[src/rtl/tlul_host_arb2.sv]
// -----------------------------------------------------------------------------
// tlul_host_arb2 -- 2:1 TL-UL host arbiter
//
// Merges the core's data host (host 0) and instruction host (host 1) onto a
// single TL-UL device port. A-channel arbitration is combinational with grant
// locking while the device stalls; the winner's index is placed in the top bit
// of a_source and used to route D-channel responses back. Per-host outstanding
// counters enforce MaxOutstanding and flag responses nobody is waiting for.
//
// Optional feature: define TLUL_ARB_RR_EN for round-robin arbitration
// (default build: fixed priority, host 0 over host 1).
//
// Ports:
//   clk_i    in   clock
//   rst_ni   in   asynchronous active-low reset
//   tl_h0_i  in   host 0 (data) request          tl_h0_o  out  host 0 response
//   tl_h1_i  in   host 1 (instr) request         tl_h1_o  out  host 1 response
//   tl_d_o   out  device-side request            tl_d_i   in   device-side response
//   busy_o   out  any host has outstanding transactions
//   err_o    out  sticky: response for a host with nothing outstanding
// -----------------------------------------------------------------------------

package tlul_pkg;
    parameter int TL_AW  = 32;
    parameter int TL_DW  = 32;
    parameter int TL_AIW = 8;
    parameter int TL_DIW = 1;
    parameter int TL_SZW = 2;
    parameter int TL_DBW = TL_DW / 8;

    typedef struct packed {
        logic              a_valid;
        logic [2:0]        a_opcode;
        logic [2:0]        a_param;
        logic [TL_SZW-1:0] a_size;
        logic [TL_AIW-1:0] a_source;
        logic [TL_AW-1:0]  a_address;
        logic [TL_DBW-1:0] a_mask;
        logic [TL_DW-1:0]  a_data;
        logic              d_ready;
    } tl_h2d_t;

    typedef struct packed {
        logic              d_valid;
        logic [2:0]        d_opcode;
        logic [2:0]        d_param;
        logic [TL_SZW-1:0] d_size;
        logic [TL_AIW-1:0] d_source;
        logic [TL_DIW-1:0] d_sink;
        logic [TL_DW-1:0]  d_data;
        logic              d_error;
        logic              a_ready;
    } tl_d2h_t;
endpackage

module tlul_host_arb2
    import tlul_pkg::*;
#(
    parameter int MaxOutstanding = 2,
    parameter int SrcW           = TL_AIW
) (
    input  logic    clk_i,
    input  logic    rst_ni,
    input  tl_h2d_t tl_h0_i,
    output tl_d2h_t tl_h0_o,
    input  tl_h2d_t tl_h1_i,
    output tl_d2h_t tl_h1_o,
    output tl_h2d_t tl_d_o,
    input  tl_d2h_t tl_d_i,
    output logic    busy_o,
    output logic    err_o
);

    localparam int              CntW   = $clog2(MaxOutstanding + 1);
    localparam logic [CntW-1:0] MaxCnt = CntW'(MaxOutstanding);

    logic            r_lock;
    logic            r_sel;
    logic [CntW-1:0] r_cnt0;
    logic [CntW-1:0] r_cnt1;
    logic            r_err;
`ifdef TLUL_ARB_RR_EN
    logic            r_rr_ptr;
`endif

    logic    w_elig0, w_elig1;
    logic    w_sel, w_fwd;
    logic    w_a_fire0, w_a_fire1;
    logic    w_dtgt;
    logic    w_d_fire0, w_d_fire1;
    tl_h2d_t w_req;

    // A host at its outstanding limit is invisible to arbitration.
    assign w_elig0 = tl_h0_i.a_valid && (r_cnt0 < MaxCnt);
    assign w_elig1 = tl_h1_i.a_valid && (r_cnt1 < MaxCnt);

    // NOTE: every signal driven in an always_comb gets a default first, so no
    // path through the block leaves it unassigned and no latch is inferred.
    always_comb begin
        w_sel = 1'b0;
        if (r_lock) begin
            w_sel = r_sel;
        end
`ifdef TLUL_ARB_RR_EN
        else if (w_elig0 && w_elig1) begin
            w_sel = r_rr_ptr;
        end else begin
            w_sel = w_elig1;    // sole eligible host wins; 0 when idle
        end
`else
        else begin
            w_sel = ~w_elig0 & w_elig1;
        end
`endif
    end

    // While locked, a host that dropped a_valid forwards nothing.
    assign w_fwd = w_sel ? w_elig1 : w_elig0;
    assign w_req = w_sel ? tl_h1_i : tl_h0_i;

    assign w_a_fire0 = tl_d_i.a_ready & ~w_sel & w_elig0;
    assign w_a_fire1 = tl_d_i.a_ready &  w_sel & w_elig1;

    // Responses are steered by the tag the arbiter put in a_source.
    assign w_dtgt    = tl_d_i.d_source[SrcW-1];
    assign w_d_fire0 = tl_d_i.d_valid & ~w_dtgt & tl_h0_i.d_ready;
    assign w_d_fire1 = tl_d_i.d_valid &  w_dtgt & tl_h1_i.d_ready;

    always_comb begin
        tl_d_o          = w_req;
        tl_d_o.a_valid  = w_fwd;
        tl_d_o.a_source = {w_sel, w_req.a_source[SrcW-2:0]};
        tl_d_o.d_ready  = w_dtgt ? tl_h1_i.d_ready : tl_h0_i.d_ready;
    end

    always_comb begin
        tl_h0_o          = tl_d_i;
        tl_h0_o.d_valid  = tl_d_i.d_valid & ~w_dtgt;
        tl_h0_o.d_source = {1'b0, tl_d_i.d_source[SrcW-2:0]};
        tl_h0_o.a_ready  = w_a_fire0;

        tl_h1_o          = tl_d_i;
        tl_h1_o.d_valid  = tl_d_i.d_valid & w_dtgt;
        tl_h1_o.d_source = {1'b0, tl_d_i.d_source[SrcW-2:0]};
        tl_h1_o.a_ready  = w_a_fire1;
    end

    // A response with nothing outstanding is ignored (no underflow); a request
    // firing in the same cycle still counts.
    function automatic logic [CntW-1:0] f_cnt_next(input logic [CntW-1:0] cnt,
                                                   input logic a_fire,
                                                   input logic d_fire);
        logic dec;
        logic [CntW-1:0] nxt;
        dec = d_fire && (cnt != '0);
        nxt = cnt;
        if (a_fire && !dec) begin
            nxt = cnt + CntW'(1);
        end else if (!a_fire && dec) begin
            nxt = cnt - CntW'(1);
        end
        return nxt;
    endfunction

    // NOTE: state registers use non-blocking assignments so every flop samples
    // the pre-edge values regardless of statement order.
    always_ff @(posedge clk_i or negedge rst_ni) begin
        if (!rst_ni) begin
            r_lock <= 1'b0;
            r_sel  <= 1'b0;
            r_cnt0 <= '0;
            r_cnt1 <= '0;
            r_err  <= 1'b0;
        end else begin
            // Lock holds the grant while the device stalls; it drops on the
            // handshake or when the locked host withdraws its request.
            r_lock <= w_fwd & ~tl_d_i.a_ready;
            r_sel  <= w_sel;
            r_cnt0 <= f_cnt_next(r_cnt0, w_a_fire0, w_d_fire0);
            r_cnt1 <= f_cnt_next(r_cnt1, w_a_fire1, w_d_fire1);
            r_err  <= r_err | (w_d_fire0 && (r_cnt0 == '0))
                            | (w_d_fire1 && (r_cnt1 == '0));
        end
    end

`ifdef TLUL_ARB_RR_EN
    // After a grant, the other host becomes preferred.
    always_ff @(posedge clk_i or negedge rst_ni) begin
        if (!rst_ni) begin
            r_rr_ptr <= 1'b0;
        end else if (w_a_fire0) begin
            r_rr_ptr <= 1'b1;
        end else if (w_a_fire1) begin
            r_rr_ptr <= 1'b0;
        end
    end
`endif

    assign busy_o = (r_cnt0 != '0) | (r_cnt1 != '0);
    assign err_o  = r_err;

endmodule

[config.mk]
export PLATFORM = ihp-sg13g2
export DESIGN_NAME = tlul_host_arb2
export DESIGN_NICKNAME = d
export VERILOG_FILES = /design/src/rtl/tlul_host_arb2.sv
export SDC_FILE = /design/constraint.sdc
export NUM_CORES = 1
export LEC_CHECK = 0
export BUFFER_PORTS_ARGS = -buffer_cell sg13g2_buf_2
export CAP_MARGIN = 20
export CORE_AREA = 24 24 140 143
export DETAILED_ROUTE_END_ITERATION = 6
export DIE_AREA = 0 0 164 167
export PLACE_DENSITY = 0.83
export SYNTH_ARGS = -nofsm -noshare
export SYNTH_HDL_FRONTEND = slang
export SYNTH_SLANG_ARGS = --single-unit
[constraint.sdc]
create_clock -name clk_i -period 1.2 [get_ports clk_i]
set_input_delay 0.24 -clock clk_i [delete_from_list [all_inputs] [get_ports clk_i]]
set_output_delay 0.24 -clock clk_i [all_outputs]
set_load 0.01 [all_outputs]
; Word-level counts from Yosys, hierarchy flattened
; Cells that the tools add are included.
[classes]
add_sub_neg = 4
order_cmp = 2
mux = 8
n_bitwise = 17
reduce_logical = 20
[ops]
columns = operator, n
row1 = 85-bit two-way mux, 1
row2 = 1-bit AND, 10
row3 = 1-bit logical AND, 10
row4 = 2-bit two-way mux, 4
row5 = 2-bit nonzero test, 4
row6 = "2-bit by 1-bit adder with 2-bit output, second input constant", 2
row7 = 1-bit zero test, 4
row8 = 2-bit zero test, 2
row9 = "2-bit < comparator, second input constant", 2
row10 = 1-bit NOT, 4
row11 = "2-bit by 1-bit subtractor with 2-bit output, second input constant", 2
row12 = 1-bit two-way mux, 3
row13 = 1-bit bitwise OR, 3
[totals]
ff_bits = 7
inputBits = 226
output_inout_bits = 192
wordCells = 56

; Logic depth before layout (Yosys ltp)
; Gate-level depths: netlist of run 1.
[depth]
word_depth = 12
depth_mapped = 7
ltp_nobuf = 4

; Worst setup path before layout of run 1
; No wires, ideal clock.
[synth_path]
kind = flip-flop to output port
start = register r_cnt1[1]
end = output tl_d_o[12] (netlist name)
arrival_time_ns = 0.937
t_required_ns = 0.960
path_slack_ns = 0.023
stages_incl_launch_ff = 7
n_path_buf = 2
path_cell_list = dfrbpq_1 nand2b_2 nor2_2 a21oi_2 buf_16 buf_16 mux2_1
[synth_rtl]
columns = element, line_no
row1 = "start, declared", 80  ; logic [CntW-1:0] r_cnt1;
row2 = "start signal, assigned", 180  ; r_cnt1 <= f_cnt_next(r_cnt1, w_a_fire1, w_d_fire1);
row3 = "end, declared", 68  ; output tl_h2d_t tl_d_o,

==> flow_metrics.py, run 1 <==
metrics = {
    "floorplanning": {
        "dieArea_sq_um": 27400,
        "die_y_um": 167,
        "coreArea_sq_um": 13100,
        "die_w_um": 164,
        "initial_core_util": 0.258,
        "n_tap_cell": 0,
        "std_cell_rows": 30,
        "num_io_pins": 418,
    },
    "detailed_routing": {
        "vias": 2257,
        "drt_wl_total_mm": 16.7,
        "drtIter0Drc": 131,
        "drc": 0,
        "ant_nets": 0,
        "dr_wl_metal4_um": 367,
        "metal3WireLength_mm": 8.84,
        "vias_per_cell": 5.21,
        "wire_per_inst_um": 38.5,
        "metal2_length_mm": 7.48,
        "dr.pass1.iters": 4,
    },
    "cts": {
        "path_clk_slew_ps": 30,
        "ctsRootBufferMaster": "buf_4",
        "cts.sinks": 7,
        "holdBufCountCts": 0,
        "cts_made_buffers": 3,
        "cts_buffer_depth": 2,
        "insertion_delay_ps": 160,
        "cts-htree-levels": 1,
        "cts_tree": "done",
    },
    "setup_path": {
        "crit_start": "r_cnt1[1]",
        "path_class": "reg -> out",
        "cp_data_arrival_time_ps": 1130,
        "critPathCaptureType": "primary output",
        "rr_startpoint": "r_cnt1[1]",
        "critPathLaunchType": "flip-flop",
        "crit_fanout": 7,
        "r2r_cells": 8,
        "cp.required_ps": 960,
    },
    "finish": {
        "nets": 660,
        "fillers": 810,
        "syn2layout_area_growth_pct": 60.7,
        "num_antenna_cells": 0,
        "layout_common_cells": "buf_2, mux2_1, buf_8",
        "final-instance-count-excl-fill": 433,
        "final_common_cell": "buf_2",
        "drive_gt1_frac": 0.700,
    },
    "job": {
        "max_cap_violations": 0,
    },
    "power_and_ir_drop": {
        "pwr-share-seq": 0.135,
        "p_switching_uw": 1190,
        "clock_power_share": 0.041,
        "p_int_uw": 2360,
        "power.leakage_uw": 0.537,
        "peakVddDrop_mv": 11.4,
        "comb_power_share": 0.823,
        "power_density_nw_per_um2": 652,
        "p_sw_frac": 0.335,
        "power_uw": 3550,
    },
    "sta": {
        "finalSetupViolations": 84,
        "drv_fanout": 0,
        "relSlewSlack": 0.927,
        "period_minus_slack_ps": 1370,
        "fin_skew_ps": 1.27,
        "setup_slack_ps": -169,
        "hold_violations": 0,
        "worstMarginPinSlew_ps": 182,
        "fmax_mhz": 730,
        "rsz0062_at_grt": "yes",
        "period_share": 1.14,
        "slew_violations": 0,
    },
    "global_routing": {
        "antenna_found_initial": 0,
        "grt_use_total": 0.0741,
        "grt_first_pass_wirelength_mm": 21.6,
        "first_global_vias": 2346,
        "grt_max_degree": 9,
        "overflow": 0,
    },
    "place": {
        "gp_congestion": 0.640,
        "dp_hpwl_mm": 15.5,
        "port_buffers": 266,
        "placedCellCount": 424,
    },
    "synth": {
        "synth_area_sq_um": 3390,
        "ys_ff_latch": 7,
        "yosysWarnings": 1,
        "synth_cells": 245,
        "netlist-cell-type-count": 27,
        "syn_area_per_cell_sq_um": 13.8,
        "yosysSeqAreaShare": 0.101,
        "ys.flop_type": "dfrbpq_1",
    },
    "run_status": {
        "violations": "setup timing",
        "run_status": "complete, but fails checks",
    },
    "hold_path": {
        "holdCritStartpoint": "tl_d_i[0]",
        "hp-class": "in -> reg",
        "whs_path_depth": 2,
    },
}
[synthesized netlist by cell type, types with 3 or more instances]
cell / count / area share
buf_8: 3 / 0.021
nor3_1: 4 / 0.011
mux2_2: 5 / 0.029
a21oi_1: 3 / 0.0080
o21ai_1: 3 / 0.0080
inv_1: 3 / 0.0048
buf_1: 104 / 0.22
nor2b_1: 3 / 0.0080
buf_16: 6 / 0.080
nand2_1: 3 / 0.0064
dfrbpq_1: 7 / 0.10
mux2_1: 81 / 0.43
[logic make-up (layout without fill, tap and decap cells)]
| logic type | after synthesis | count (layout) | share of synthesized area |
|---|---|---|---|
| flip-flops | 7 | 7 | 0.101 |
| buffers and inverters | 116 | 303 | 0.329 |
| AND/OR/NAND/NOR | 24 | 24 | 0.0685 |
| other | 1 | 2 | 0.00214 |
| AO/OA/AOI/OAI | 9 | 9 | 0.0278 |
| XOR/XNOR | 2 | 2 | 0.00857 |
| multiplexers | 86 | 86 | 0.463 |
[area by class of cell]
class                   count  area, sq um  share of cell area
tie cells                   2         14.5             0.00267
repair buffers            296         3080               0.565
clock inverters             1         5.44             0.00100
clock buffers               3         43.5             0.00800
flip-flops and latches      7          345              0.0633
multi-input cells         121         1930               0.355
inverters                   3         29.0             0.00533
[repair_timing]
| item | in CTS | in global routing |
|---|---|---|
| resized for setup | 15 | 11 |
| pin swaps | 1 | 1 |
| endpoints found under the setup margin | 84 | 85 |
| setup buffers | 4 | 1 |
[worst max-delay path, cell delays in order, from the launching register on]
cell	delay, ps
dfrbpq_2	190
nand2b_2	90
nor2_2	40
a21oi_2	140
buf_4	160
buf_8	90
mux2_1	160
buf_2	90
[per-layer routing]
metal   part of all wire  up-vias  global-route usage
Metal2              0.45     1081               0.158
Metal3              0.53       64               0.139
Metal1                 -     1112                   -
Metal4             0.022        0             0.00145
Metal5                 0        -                   0
[path summary, 6_finish.rpt]
check,endpoint,slack (ps)
max in group asynchronous,r_sel,850
max,tl_d_o[79],-170
min,r_lock,220
min in group asynchronous,r_cnt1[1],320
max reg2reg,r_cnt1[1],150
min reg2reg,err_o,320
[state kept, by name (all words and copies together), names as in the netlist]
name / count
r_lock: 1
r_sel: 1
r_cnt1: 2
r_cnt0: 2
err_o: 1
[per-stage QoR]
stage / TNS [ps] / setup WS, ps / util / hold slack [ps] / instance area [sq um]
6_report: -11530 / -169 / 0.415 / 218 / 5450
5_1_grt: -19110 / -253 / 0.415 / 213 / 5450
4_1_cts: -13370 / -186 / 0.406 / 213 / 5330
3_5_place_dp: -3370 / -82.9 / 0.388 / 314 / 5090
3_3_place_gp: -3860 / -79.5 / 0.388 / 312 / 5090
2_1_floorplan: 0 / 22.9 / - / 286 / 3400
[power by group through the flow]
stage | combinational [uW] | sequential (uW) | clock, uW
6_report | 2930 | 480 | 147
5_1_grt | 3090 | 491 | 160
4_1_cts | 2820 | 476 | 150
3_5_place_dp | 2600 | 478 | 0
3_3_place_gp | 2540 | 474 | 0
2_1_floorplan | 1790 | 480 | 0
No activity file was read; power rests on OpenSTA's default activity.
==> inputs of run 2 (changes only) <==
Settings changed: GPL_TIMING_DRIVEN set to 0.
==> flow_metrics.py, run 2 (synthesis results as in run 1) <==
metrics = {
    "global_routing": {
        "overflow": 0,
        "grt_first_pass_wirelength_mm": 29.4,
        "busiest_layer": "Metal2",
        "grt_use_total": 0.102,
        "antenna_found_initial": 0,
        "use_metal4": 0.000806,
        "metal3_usage": 0.155,
        "first_global_vias": 3025,
        "use_metal2": 0.263,
        "grt_max_degree": 9,
    },
    "cts": {
        "cts_buffer_depth": 2,
        "insertion_delay_ps": 160,
        "cts.sinks": 7,
        "cts_tree": "done",
        "ctsRootBufferMaster": "buf_4",
        "cts-htree-levels": 1,
        "cts_made_buffers": 3,
        "path_clk_slew_ps": 30,
    },
    "power_and_ir_drop": {
        "power.leakage_uw": 0.433,
        "peakVddDrop_mv": 8.10,
        "power_density_nw_per_um2": 593,
    },
    "finish": {
        "fillers": 708,
        "layout_common_cells": "buf_2, buf_1, mux2_1",
        "nets": 870,
        "num_antenna_cells": 0,
        "final_common_cell": "buf_2",
        "drive_gt1_frac": 0.642,
        "syn2layout_area_growth_pct": 125,
        "reg.largest.list": "r_cnt0 x2, r_cnt1 x2",
    },
    "sta": {
        "slew_violations": 0,
        "fin_skew_ps": 1.08,
        "finalSetupViolations": 84,
        "setup_slack_ps": -248,
        "hold_violations": 0,
        "relSlewSlack": 0.925,
        "drv_fanout": 0,
        "rsz0062_at_grt": "yes",
        "period_minus_slack_ps": 1450,
        "worstMarginPinSlew_ps": 187,
        "period_share": 1.21,
        "fin_setup_tns_ps": -17580,
        "fmax_mhz": 691,
    },
    "detailed_routing": {
        "vias_per_cell": 4.70,
        "vias": 3021,
        "drtIter0Drc": 217,
        "wire_per_inst_um": 35.8,
        "dr.pass1.iters": 4,
        "ant_nets": 0,
        "drt_wl_total_mm": 23.0,
        "drc": 0,
    },
    "setup_path": {
        "critPathMostFrequentCell": "buf_8",
        "critPathLaunchType": "flip-flop",
        "r2r_end": "r_sel",
        "cp.required_ps": 960,
        "slowest_delay_ps": 200,
        "r2r_cells": 11,
        "critPathCaptureType": "primary output",
        "path_class": "reg -> out",
        "crit_fanout": 8,
        "cp_data_arrival_time_ps": 1210,
        "cp_cell_sequence": "and2_2 -> a21oi_2 -> buf_1 -> buf_8 -> buf_8 -> buf_16 -> mux2_1 -> buf_2",
        "rr_startpoint": "r_cnt1[1]",
        "r2r_slack_ps": 90,
        "worst_path_max_delay_cell": "dfrbpq_2",
    },
    "floorplanning": {
        "die_w_um": 164,
        "n_tap_cell": 0,
        "die_y_um": 167,
        "std_cell_rows": 30,
        "coreArea_sq_um": 13100,
        "initial_core_util": 0.258,
        "num_io_pins": 418,
        "dieArea_sq_um": 27400,
    },
    "job": {
        "max_cap_violations": 0,
    },
    "place": {
        "dp_hpwl_mm": 21.2,
        "port_buffers": 364,
        "pre_cts_slack_ps": -953,
        "gp_congestion": 0.649,
    },
    "hold_path": {
        "holdCritStartpoint": "tl_d_i[0]",
        "whs_path_depth": 2,
        "hp-class": "in -> reg",
        "hold_end": "r_lock",
    },
    "run_status": {
        "run_status": "complete, but fails checks",
        "violations": "setup timing",
    },
}
run 2: cell count changes in the layout (fill, tap and decap cells not counted):
| cell | delta |
|---|---|
| buf_2 | +96 |
| and2_2 | +1 |
| nor3_2 | +1 |
| buf_1 | +104 |
| buf_4 | -1 |
| and2_1 | -1 |
| buf_16 | +13 |
| buf_8 | -2 |
| dfrbpq_1 | -2 |
| nor3_1 | -1 |
| dfrbpq_2 | +2 |
run 2: power breakdown:
part / internal, uW / switching [uW]
Combinational: 2530 / 1350
Sequential: 437 / 47.5
Clock: 93.6 / 53.5
run 2: worst max-delay path by stage:
stage / startpoint / end / depth (start not counted)
after floorplan: r_cnt1[1] / tl_d_o[12] / 6
after global placement: tl_h1_i[85] / tl_d_o[12] / 8
after detailed placement: tl_h0_i[85] / tl_d_o[54] / 9
after CTS: r_cnt0[1] / tl_d_o[39] / 8
after global routing: r_cnt1[1] / tl_d_o[12] / 9
final: r_lock / tl_d_o[78] / 8
run 2: per-stage QoR:
step / utilization / power, uW / cell area [sq um] / std cells / hold slack, ps
2_1_floorplan: - / 2270 / 3400 / 246 / 286
3_3_place_gp: 0.511 / 3300 / 6700 / 610 / 309
3_5_place_dp: 0.516 / 3440 / 6760 / 619 / 312
4_1_cts: 0.570 / 4370 / 7480 / 638 / 217
5_1_grt: 0.580 / 4730 / 7610 / 643 / 238
6_report: 0.580 / 4510 / 7610 / 643 / 232
run 2: layer usage:
| layer | wire length [um] | part of all wire |
|---|---|---|
| Metal2 | 12800 | 0.55 |
| Metal3 | 9800 | 0.43 |
| Metal4 | 452 | 0.020 |
| Metal5 | 6 | 0.00026 |
run 2: layout make-up:
type                            instances  area, sq um  share of cell area
Timing Repair Buffer                  398         4180               0.549
Clock inverter                          1         5.44            0.000715
Buffer                                108         1050               0.138
Sequential cell                         7          348              0.0458
Tie cell                                2         14.5             0.00191
Clock buffer                            3         43.5             0.00572
Inverter                                3         29.0             0.00381
Multi-Input combinational cell        121         1940               0.255
run 2: critical path: cells and delay by family, from the launching register on:
family | cells | cell delay (ps)
and+or+nand+nor | 1 | 110
buffers and inverters | 5 | 460
AOI/OAI and AO/OA | 1 | 120
DFF | 1 | 200
muxes | 1 | 160
run 2: repair_timing:
item,CTS,global route
endpoints found under the setup margin,87,87
pin swaps,2,5
setup buffers,16,10
hold buffers,0,0
endpoints found under the hold margin,0,0
gates resized for setup,54,21
==> inputs of run 3 (changes only) <==
Settings changed: CORE_AREA 24 24 140 143 to 24 24 153 131, DIE_AREA 0 0 164 167 to 0 0 177 155, PLACE_DENSITY 0.83 to 0.84.
==> flow_metrics.py, run 3 (synthesis results as in run 1) <==
metrics = {
    "run_status": {
        "run_status": "complete, but fails checks",
        "violations": "setup timing",
    },
    "floorplanning": {
        "std_cell_rows": 27,
        "initial_core_util": 0.258,
        "die_w_um": 177,
        "num_io_pins": 418,
        "n_tap_cell": 0,
        "die_y_um": 155,
        "coreArea_sq_um": 13100,
        "dieArea_sq_um": 27400,
    },
    "finish": {
        "final_common_cell": "buf_2",
        "drive_gt1_frac": 0.636,
        "layout_common_cells": "buf_2, buf_1, mux2_1",
        "syn2layout_area_growth_pct": 131,
        "nets": 875,
        "stdcell_area_sq_um": 7840,
        "multiInputGateArea_sq_um": 1930,
        "register_area_sq_um": 348,
        "fillers": 659,
        "num_antenna_cells": 0,
        "reg.largest.list": "r_cnt0 x2, r_cnt1 x2",
        "final-instance-count-excl-fill": 648,
    },
    "sta": {
        "worstMarginPinSlew_ps": 303,
        "drv_fanout": 0,
        "hold_ws_ps": 229,
        "hold_violations": 0,
        "fin_skew_ps": 0.569,
        "fmax_mhz": 676,
        "setup_slack_ps": -280,
        "period_minus_slack_ps": 1480,
        "slew_violations": 0,
        "period_share": 1.23,
        "rsz0062_at_grt": "yes",
        "finalSetupViolations": 86,
        "relSlewSlack": 0.879,
    },
    "cts": {
        "insertion_delay_ps": 160,
        "holdBufCountCts": 0,
        "cts_buffer_depth": 2,
        "path_clk_slew_ps": 30,
        "ctsRootBufferMaster": "buf_4",
        "cts.sinks": 7,
        "cts_tree": "done",
        "cts-htree-levels": 1,
        "cts_made_buffers": 3,
    },
    "place": {
        "dp_hpwl_mm": 22.7,
        "placedCellCount": 619,
        "port_buffers": 364,
        "dpl_cell_area_sq_um": 6760,
        "gp_congestion": 0.669,
    },
    "setup_path": {
        "path_class": "reg -> out",
        "crit_start": "r_cnt1[1]",
        "cp_data_arrival_time_ps": 1240,
        "cp.depth": 9,
        "worst_path_max_delay_cell": "dfrbpq_2",
        "critPathTopFamily": "buffers and inverters",
        "crit_fanout": 8,
        "worstSetupEndpoint": "tl_d_o[64]",
        "critPathLaunchType": "flip-flop",
        "slowest_delay_ps": 180,
        "r2r_cells": 5,
        "r2r_slack_ps": 150,
        "rr_startpoint": "r_cnt0[1]",
        "cp_cell_sequence": "nand2b_2 -> nor2_2 -> a21oi_2 -> buf_2 -> buf_8 -> buf_16 -> buf_16 -> mux2_1 -> buf_2",
        "cp.required_ps": 960,
        "r2r_end": "r_cnt0[1]",
        "worst-path-buf-inv": 5,
        "critPathCaptureType": "primary output",
    },
    "detailed_routing": {
        "dr_wl_metal4_um": 516,
        "wire_per_inst_um": 39.1,
        "drc": 0,
        "dr.pass1.iters": 4,
        "highest_layer": "Metal4",
        "vias": 3188,
        "metal2_length_mm": 14.0,
        "drtIter0Drc": 274,
        "ant_nets": 0,
        "vias_per_cell": 4.92,
        "metal3WireLength_mm": 10.8,
        "drt_wl_total_mm": 25.3,
    },
    "global_routing": {
        "first_global_vias": 3145,
        "grt_use_total": 0.112,
        "overflow": 0,
        "grt_first_pass_wirelength_mm": 31.7,
        "grt_max_degree": 9,
        "antenna_found_initial": 0,
    },
    "hold_path": {
        "holdCritStartpoint": "tl_d_i[0]",
        "whs_path_depth": 2,
        "hp-class": "in -> reg",
    },
    "job": {
        "max_cap_violations": 0,
    },
    "power_and_ir_drop": {
        "peakVddDrop_mv": 4.32,
        "power_density_nw_per_um2": 614,
        "power.leakage_uw": 0.432,
    },
}
run 3: cell types whose count changed in the layout (fill, tap and decap cells not counted):
cell,delta
buf_16,+7
buf_1,+5
nor3_2,-1
buf_2,-3
buf_8,-4
nor3_1,+1
run 3: stage by stage:
step,worst slack [ps],TNS [ps],utilization,power [uW]
4_1_cts,-231,-16850,0.564,4300
6_report,-280,-19480,0.597,4810
5_1_grt,-325,-24580,0.597,5020
2_1_floorplan,22.9,0,-,2270
3_3_place_gp,-148,-7910,0.510,3310
3_5_place_dp,-838,-38560,0.515,3430
run 3: worst min-delay path by stage:
stage	end	slack [ps]
final	r_lock	230
after global routing	r_lock	220
after CTS	r_lock	220
after detailed placement	err_o	320
after global placement	r_cnt0[1]	310
after floorplan	r_cnt0[1]	290
run 3: power breakdown:
| part | switching [uW] | total [uW] | internal, uW |
|---|---|---|---|
| Clock | 53.4 | 147 | 93.6 |
| Combinational | 1430 | 4180 | 2750 |
| Sequential | 52.8 | 490 | 437 |
| Total | 1540 | 4810 | 3280 |
run 3: what timing repair did:
action	CTS	global route
pin swaps	1	3
gates resized for setup	49	24
setup buffers	13	14
endpoints found under the hold margin	0	0
setup endpoints to repair	88	87
run 3: final cells by class:
| type | count | area share |
|---|---|---|
| Sequential cell | 7 | 0.0445 |
| Tie cell | 2 | 0.00185 |
| Inverter | 3 | 0.00370 |
| Multi-Input combinational cell | 121 | 0.247 |
| Timing Repair Buffer | 400 | 0.560 |
| Clock inverter | 1 | 0.000695 |
| Clock buffer | 3 | 0.00556 |
| Buffer | 111 | 0.137 |
run 3: per-layer routing:
metal   GRT usage  up-vias
Metal5          0        -
Metal4    0.00115        0
Metal3      0.174       90
Metal2      0.284     1554
Metal1          -     1544
